`config.mk`:
```
export PLATFORM = asap7
export DESIGN_NAME = pipe_stage_reg
export DESIGN_NICKNAME = d
export VERILOG_FILES = /design/src/rtl/pipe_stage_reg.sv
export SDC_FILE = /design/constraint.sdc
export NUM_CORES = 1
export LEC_CHECK = 0
export BUFFER_PORTS_ARGS = -buffer_cell BUFx4_ASAP7_75t_R
export CORE_MARGIN = 1
export CORE_UTILIZATION = 57
export CORNER = TC
export DETAILED_ROUTE_END_ITERATION = 10
export PLACE_DENSITY_LB_ADDON = 0.15
export SLEW_MARGIN = 20
export SYNTH_ARGS = -nofsm -noshare
export SYNTH_HDL_FRONTEND = slang
export SYNTH_SLANG_ARGS = --single-unit
```
`constraint.sdc`:
```
# times in ps, capacitances in fF
create_clock -name clk -period 342 [get_ports clk]
set_input_delay 34.2 -clock clk [delete_from_list [all_inputs] [get_ports clk]]
set_output_delay 34.2 -clock clk [all_outputs]
set_load 1 [all_outputs]
```
`src/rtl/pipe_stage_reg.sv`:
```
// Inter-stage pipeline latch with valid/ready handshake, synchronous flush,
// optional 2-entry skid buffer and a saturating stall-cycle counter.
module pipe_stage_reg #(
  parameter int               WIDTH       = 32,
  parameter logic [WIDTH-1:0] RESET_VALUE = '0,
  parameter bit               SKID        = 1'b1,
  parameter int               CNT_W       = 16
) (
  input  logic             clk,
  input  logic             reset,
  input  logic             flush,
  input  logic             in_valid,
  output logic             in_ready,
  input  logic [WIDTH-1:0] in_data,
  output logic             out_valid,
  input  logic             out_ready,
  output logic [WIDTH-1:0] out_data,
  output logic [CNT_W-1:0] stall_count
);

  typedef enum logic [1:0] {EMPTY = 2'd0, ONE = 2'd1, FULL = 2'd2} state_t;

  state_t           state;
  logic [WIDTH-1:0] main_q;
  logic [WIDTH-1:0] skid_q;
  logic             accept;
  logic             pop;

  assign out_valid = (state != EMPTY);
  assign out_data  = main_q;

  // Skid mode decodes in_ready from state alone so upstream never sees out_ready.
  generate
    if (SKID) begin : g_skid
      assign in_ready = (state != FULL);
    end else begin : g_noskid
      assign in_ready = !out_valid || out_ready;
    end
  endgenerate

  assign accept = in_valid && in_ready;
  assign pop    = out_valid && out_ready;

  always_ff @(posedge clk or negedge reset) begin
    if (!reset) begin
      state  <= EMPTY;
      main_q <= RESET_VALUE;
      skid_q <= RESET_VALUE;
    end else if (flush) begin
      // Handshakes in this cycle still complete; their data is simply dropped.
      state  <= EMPTY;
      main_q <= RESET_VALUE;
      skid_q <= RESET_VALUE;
    end else begin
      case (state)
        EMPTY: begin
          if (accept) begin
            state  <= ONE;
            main_q <= in_data;
          end
        end
        ONE: begin
          if (accept && (pop || !SKID)) begin
            main_q <= in_data;
          end else if (accept) begin
            state  <= FULL;
            skid_q <= in_data;
          end else if (pop) begin
            state <= EMPTY;
          end
        end
        FULL: begin
          if (pop) begin
            state  <= ONE;
            main_q <= skid_q;
          end
        end
        default: state <= EMPTY;
      endcase
    end
  end

  // Counts backpressure cycles; saturates instead of wrapping, survives flush.
  always_ff @(posedge clk or negedge reset) begin
    if (!reset) begin
      stall_count <= '0;
    end else if (out_valid && !out_ready && (stall_count != {CNT_W{1'b1}})) begin
      stall_count <= stall_count + CNT_W'(1);
    end
  end

endmodule
```
==> results of run 1 <==
==> cell type report <==
| type | instances | share of cell area [%] |
|---|---|---|
| tie | 82 | 4.40 |
| multi-input combinational | 285 | 35.6 |
| clock buffer | 13 | 1.73 |
| timing repair buffer | 101 | 12.6 |
| clock inverter | 2 | 0.179 |
| tap | 78 | 2.79 |
| sequential | 82 | 38.1 |
| inverter | 84 | 4.54 |
==> worst max-delay path by stage <==
stage	startpoint	end	cells after the start
finish	state[1]	in_ready	5
global route	state[1]	in_ready	5
detailed placement	state[1]	out_data[21]	5
global placement	state[1]	out_data[15]	5
CTS	state[1]	in_ready	5
floorplan	stall_count[1]	stall_count[15]	4
==> flip-flops by register name (all words and copies together) (netlist names) <==
| signal | count |
|---|---|
| state | 2 |
| skid_q | 32 |
| stall_count | 16 |
| out_data | 32 |
==> what timing repair did <==
action | 4_1_cts | 5_1_grt
gates resized for setup | 0 | 2
setup endpoints to repair | 0 | 1
hold buffers | 1 | 1
endpoints found under the hold margin | 1 | 1
setup buffers | 0 | 1
==> metrics by stage <==
step / power (mW) / setup WS, ps / utilization, % / hold WS [ps]
2_1_floorplan: 0.387 / 67.0 / - / 13.0
3_3_place_gp: 0.456 / 51.5 / 70.1 / 56.0
3_5_place_dp: 0.460 / 44.2 / 70.1 / 56.1
4_1_cts: 0.623 / 6.77 / 71.5 / 0.624
5_1_grt: 0.645 / 14.0 / 71.7 / 1.64
6_report: 0.622 / 26.8 / 71.7 / -6.27
==> cells by family (layout without fill, tap and decap cells) <==
logic type | count (synthesis) | count (layout) | synth area share, %
xor+xnor | 11 | 11 | 2.65
buf+inv | 126 | 200 | 10.2
flops | 82 | 82 | 46.4
simple gates | 97 | 97 | 13.0
compound gates | 177 | 177 | 27.7
other cells | 1 | 82 | 0.0653
==> critical path, delay by kind of cell, from the launching register on <==
family                 cells  cell delay [ps]
and+or+nand+nor            1               22
buffers and inverters      4              128
DFF                        1               64
==> cell usage in the layout (no fill, tap or decap), drive strengths merged <==
| cell type | instances |
|---|---|
| NAND2 | 38 |
| OAI21 | 3 |
| AND2 | 2 |
| OA211 | 64 |
| NOR3 | 1 |
| OA21 | 68 |
| NOR2 | 6 |
| OR2 | 1 |
| XNOR2 | 11 |
| AND3 | 33 |
| TIEHI | 82 |
| AO21 | 40 |
| AOI21 | 1 |
| OR4 | 5 |
| OR5 | 3 |
| INV | 86 |
| BUF | 114 |
| DFFASRHQN | 82 |
| OR3 | 8 |
| AOI211 | 1 |
==> routing by layer <==
layer	wire [µm]	vias up	part of all wire, %	GRT usage [%]
M3	659	349	51	20.0
M2	454	2702	35	22.6
M7	0	-	0	0
M6	0	0	0	0
M1	-	1878	-	-
M5	42	0	3.2	3.12
M4	144	56	11	2.90
==> power groups by stage <==
stage	Combinational, mW	Sequential [mW]	Clock [mW]
floorplan	0.125	0.262	0
finish	0.195	0.259	0.168
detailed placement	0.195	0.265	0
global placement	0.193	0.264	0
global route	0.206	0.260	0.179
CTS	0.195	0.259	0.169
==> flow_summary.yaml, run 1 <==
pwr:
  p_sw_mw: 0.204
  switching_share_pct: 32.8
  seq_power_share_pct: 41.6
  vdd_ir_drop_max_mv: 6.29
  internal_power_mw: 0.417
  p_comb_share_pct: 31.4
  clockPowerShare_pct: 27.0
  power_density_nw_per_um2: 7620
  p_leak_nw: 60.4
synthesis:
  ys_types: 24
  yosysTopAreaCellShare_pct: 46.4
  syn_area_per_cell_um2: 0.136
  synth_seq_area_share_pct: 46.4
  syn_area_um2: 67.0
  yosysWarnings: 1
  synth_area_leaders: "DFFASRHQNx1, OA211x2, OA21x2"
  synthCells: 494
  async_flop_share_pct: 100
  synth_most_common_cell: "INVx1"
  yosysTopAreaCell: "DFFASRHQNx1"
  ys_ff_latch: 82
  synthTopCellsByCount: "INVx1, DFFASRHQNx1, OA21x2, OA211x2"
  synth_ff_type: "DFFASRHQNx1"
worst_setup_path:
  worstSetupStartpointType: "flip-flop"
  crit_chain: "BUFx5 -> INVx1 -> BUFx3 -> NAND2x1 -> BUFx4"
  cpPeakStageDelay_ps: 64
  end_kind: "output pin"
  path_class: "reg -> out"
  critPathMaxFanout: 22
  r2r-end: "out_data[17]"
  reg2reg_slack_ps: 39
  critPathSlowestCell: "DFFASRHQNx1"
  rr_startpoint: "state[0]"
  arrival_ps: 281
  required_ps: 308
  ff2ff_path_depth: 6
place:
  placed_area_um2: 79.7
  place_congestion: 0.547
  numPortBuffers: 86
  place_inst: 709
  hpwl_um: 887
timing:
  worstMarginPinSlew_ps: 222
  slew-limit-headroom_pct: 30.5
  whs_ps: -6.27
  rsz0062_at_grt: "false"
  final_max_slew_viol_count: 0
  finalSetupViolations: 0
  finClkSkew_ps: 3.99
  finalHoldViolations: 12
  fin_setup_tns_ps: 0
  fin_crit_sh_pct: 92.2
  fmax_ghz: 3.17
  final.min_clock_period_ps: 315
clock_network:
  numCtsBuffers: 9
  cts_max_path_buffers: 2
  insertion_delay_ps: 64
  clkTransAtPathRegs_ps: 24
  root_buffer: "BUFx4"
  cts.sinks: 82
  cts.htree.levels: 3
  cts_tree: "done"
finish:
  drive_gt1_share_pct: 40.7
  antenna_cells: 0
  area_delta_synth_final_pct: 21.7
  stdcell_count: 727
  finalNetCount: 682
  fillers: 586
  multiInputGateArea_um2: 29.1
  ff_latch_area_um2: 31.1
  final_cell_area_um2: 81.5
global_routing:
  grt_pass1_wl_um: 2140
  grt_pass1_vias: 4570
  track_usage_pct: 9.88
  grt-ovfl-total: 0
  grt_max_degree: 83
route:
  via_per_inst: 6.86
  first_pass_iters: 4
  drc: 0
  wl_per_cell_um: 1.79
  vias: 4985
  postRouteAntennaNets: 0
  first_iter_violations: 147
  drt_wl_total_um: 1300
die:
  ios: 87
  core_um2: 114
  num_rows: 39
  dieArea_um2: 165
  start_util_pct: 58.9
  dieWidth_um: 12.8
  die_h_um: 12.8
run_status:
  failed_checks: "negative hold slack"
  status: "complete, but fails checks"
min_path:
  hold_class: "in -> async"
job:
  cap_violations: 0
(Power assumes the default switching activity.)
==> run 2, diff against run 1 <==
Settings changed: BUFFER_PORTS_ARGS -buffer_cell BUFx4_ASAP7_75t_R to default, CAP_MARGIN from default to 25, CORE_UTILIZATION 57 to 60, DONT_BUFFER_PORTS from default to 1, GPL_TIMING_DRIVEN from default to 0.
==> flow_summary.yaml, run 2 (synthesis results as in run 1) <==
run_status:
  status: "complete, no violations"
timing:
  rsz0062_at_grt: "false"
  finClkSkew_ps: 6.20
  slew-limit-headroom_pct: 51.4
  fmax_ghz: 3.25
  final.min_clock_period_ps: 307
  final_max_slew_viol_count: 0
  fin_setup_tns_ps: 0
  fin_crit_sh_pct: 89.9
  finalHoldViolations: 0
  finalSetupViolations: 0
  worstMarginPinSlew_ps: 156
route:
  wl_per_cell_um: 1.92
  drc: 0
  vias: 5163
  drt_wl_total_um: 1430
  wl_m3_um: 711
  routed-wl-m4_um: 208
  postRouteAntennaNets: 0
  via_per_inst: 6.94
  m2_length_um: 463
  first_iter_violations: 159
  first_pass_iters: 4
worst_setup_path:
  crit_chain: "BUFx6f -> NAND2x1 -> OR3x1 -> BUFx2 -> BUFx2 -> NAND2x1 -> OA211x2 -> BUFx2"
  required_ps: 392
  end_kind: "flip-flop"
  path_delay_family: "buffers and inverters"
  startpoint: "state[1]"
  critPathSlowestCell: "DFFASRHQNx1"
  crit_top_cell: "BUFx2"
  critPathMaxFanout: 10
  path_class: "reg -> reg"
  cpPeakStageDelay_ps: 67
  rr_startpoint: "state[1]"
  worstSetupStartpointType: "flip-flop"
  arrival_ps: 357
  cp_num_buf_inv: 4
clock_network:
  cts_max_path_buffers: 2
  clkTransAtPathRegs_ps: 40
  root_buffer: "BUFx2"
  insertion_delay_ps: 66
  hold_buffers: 75
  cts_setup_buffers: 0
  numCtsBuffers: 9
  cts.htree.levels: 3
  cts.sinks: 82
  cts_tree: "done"
min_path:
  hold_class: "in -> reg"
  hp-start: "in_valid"
finish:
  antenna_cells: 0
  area_delta_synth_final_pct: 19.6
  finalNetCount: 700
  layout_common_cells: "BUFx2, INVx1, DFFASRHQNx1, TIEHIx1, OA21x2"
  drive_gt1_share_pct: 42.1
  final_cell_area_um2: 80.1
  final_common_cell: "BUFx2"
global_routing:
  grt_max_degree: 80
  grt_pass1_vias: 4849
  grt_pass1_wl_um: 2310
  grt-ovfl-total: 0
  track_usage_pct: 11.1
job:
  cap_violations: 0
place:
  placed_area_um2: 72.8
  place_congestion: 0.574
  hpwl_um: 996
  numPortBuffers: 0
pwr:
  power_density_nw_per_um2: 7310
  vdd_ir_drop_max_mv: 5.05
  p_leak_nw: 57.6
die:
  core_um2: 108
  dieWidth_um: 12.6
  num_rows: 38
  dieArea_um2: 158
  ios: 87
  die_h_um: 12.6
  start_util_pct: 62.0
run 2: cell types whose count changed in the layout (fill, tap and decap cells not counted), moves of 2 or more:
cell,before,now
BUFx2,4,125
BUFx4,95,0
BUFx3,9,1
BUFx10,0,2
BUFx6f,3,1
INVx1,82,84
INVx2,2,0
run 2: per-stage QoR:
stage	instances	hold slack [ps]	setup slack, ps	util [%]	total power, mW
after detailed placement	651	14.5	51.6	67.4	0.406
final	744	5.36	34.7	74.2	0.586
after global placement	651	14.4	55.4	67.4	0.403
after floorplan	575	13.0	67.0	-	0.387
after global routing	744	1.00	27.0	74.2	0.605
after CTS	742	0.913	37.6	74.0	0.585
run 2: final timing paths:
| path | endpoint | slack (ps) | depth (start not counted) |
|---|---|---|---|
| min in group asynchronous | out_data[16] | 18 | 5 |
| min reg2reg | stall_count[15] | 56 | 1 |
| max | skid_q[0] | 35 | 8 |
| max in group asynchronous | out_data[24] | 225 | 6 |
| min | state[1] | 5 | 4 |
| max reg2reg | skid_q[0] | 35 | 8 |
run 2: layout make-up:
cell class,instances,area (µm²)
Buffer,42,3.15
Clock buffer,13,1.31
Clock inverter,3,0.233
Fill cell,560,27.9
Inverter,84,3.67
Multi-Input combinational cell,285,29.1
Sequential cell,82,31.1
Tap cell,76,2.22
Tie cell,82,3.59
Timing Repair Buffer,77,5.82
run 2: layer usage:
| layer | share of wire, % | global-route usage [%] |
|---|---|---|
| M2 | 32 | 24.7 |
| M3 | 50 | 22.6 |
| M4 | 15 | 3.85 |
| M5 | 3.3 | 3.10 |
| M6 | 0 | 0 |
| M7 | 0 | 0 |
run 2: power by group:
part	internal, mW	switching [mW]
Clock	0.0672	0.0977
Combinational	0.0764	0.0869
Sequential	0.235	0.0229
Total	0.378	0.208
run 2: worst reg2reg max path, stage by stage (launching register included):
cell	delay, ps
DFFASRHQNx1	67
BUFx6f	25
NAND2x1	19
OR3x1	31
BUFx2	34
BUFx2	49
NAND2x1	19
OA211x2	29
BUFx2	19
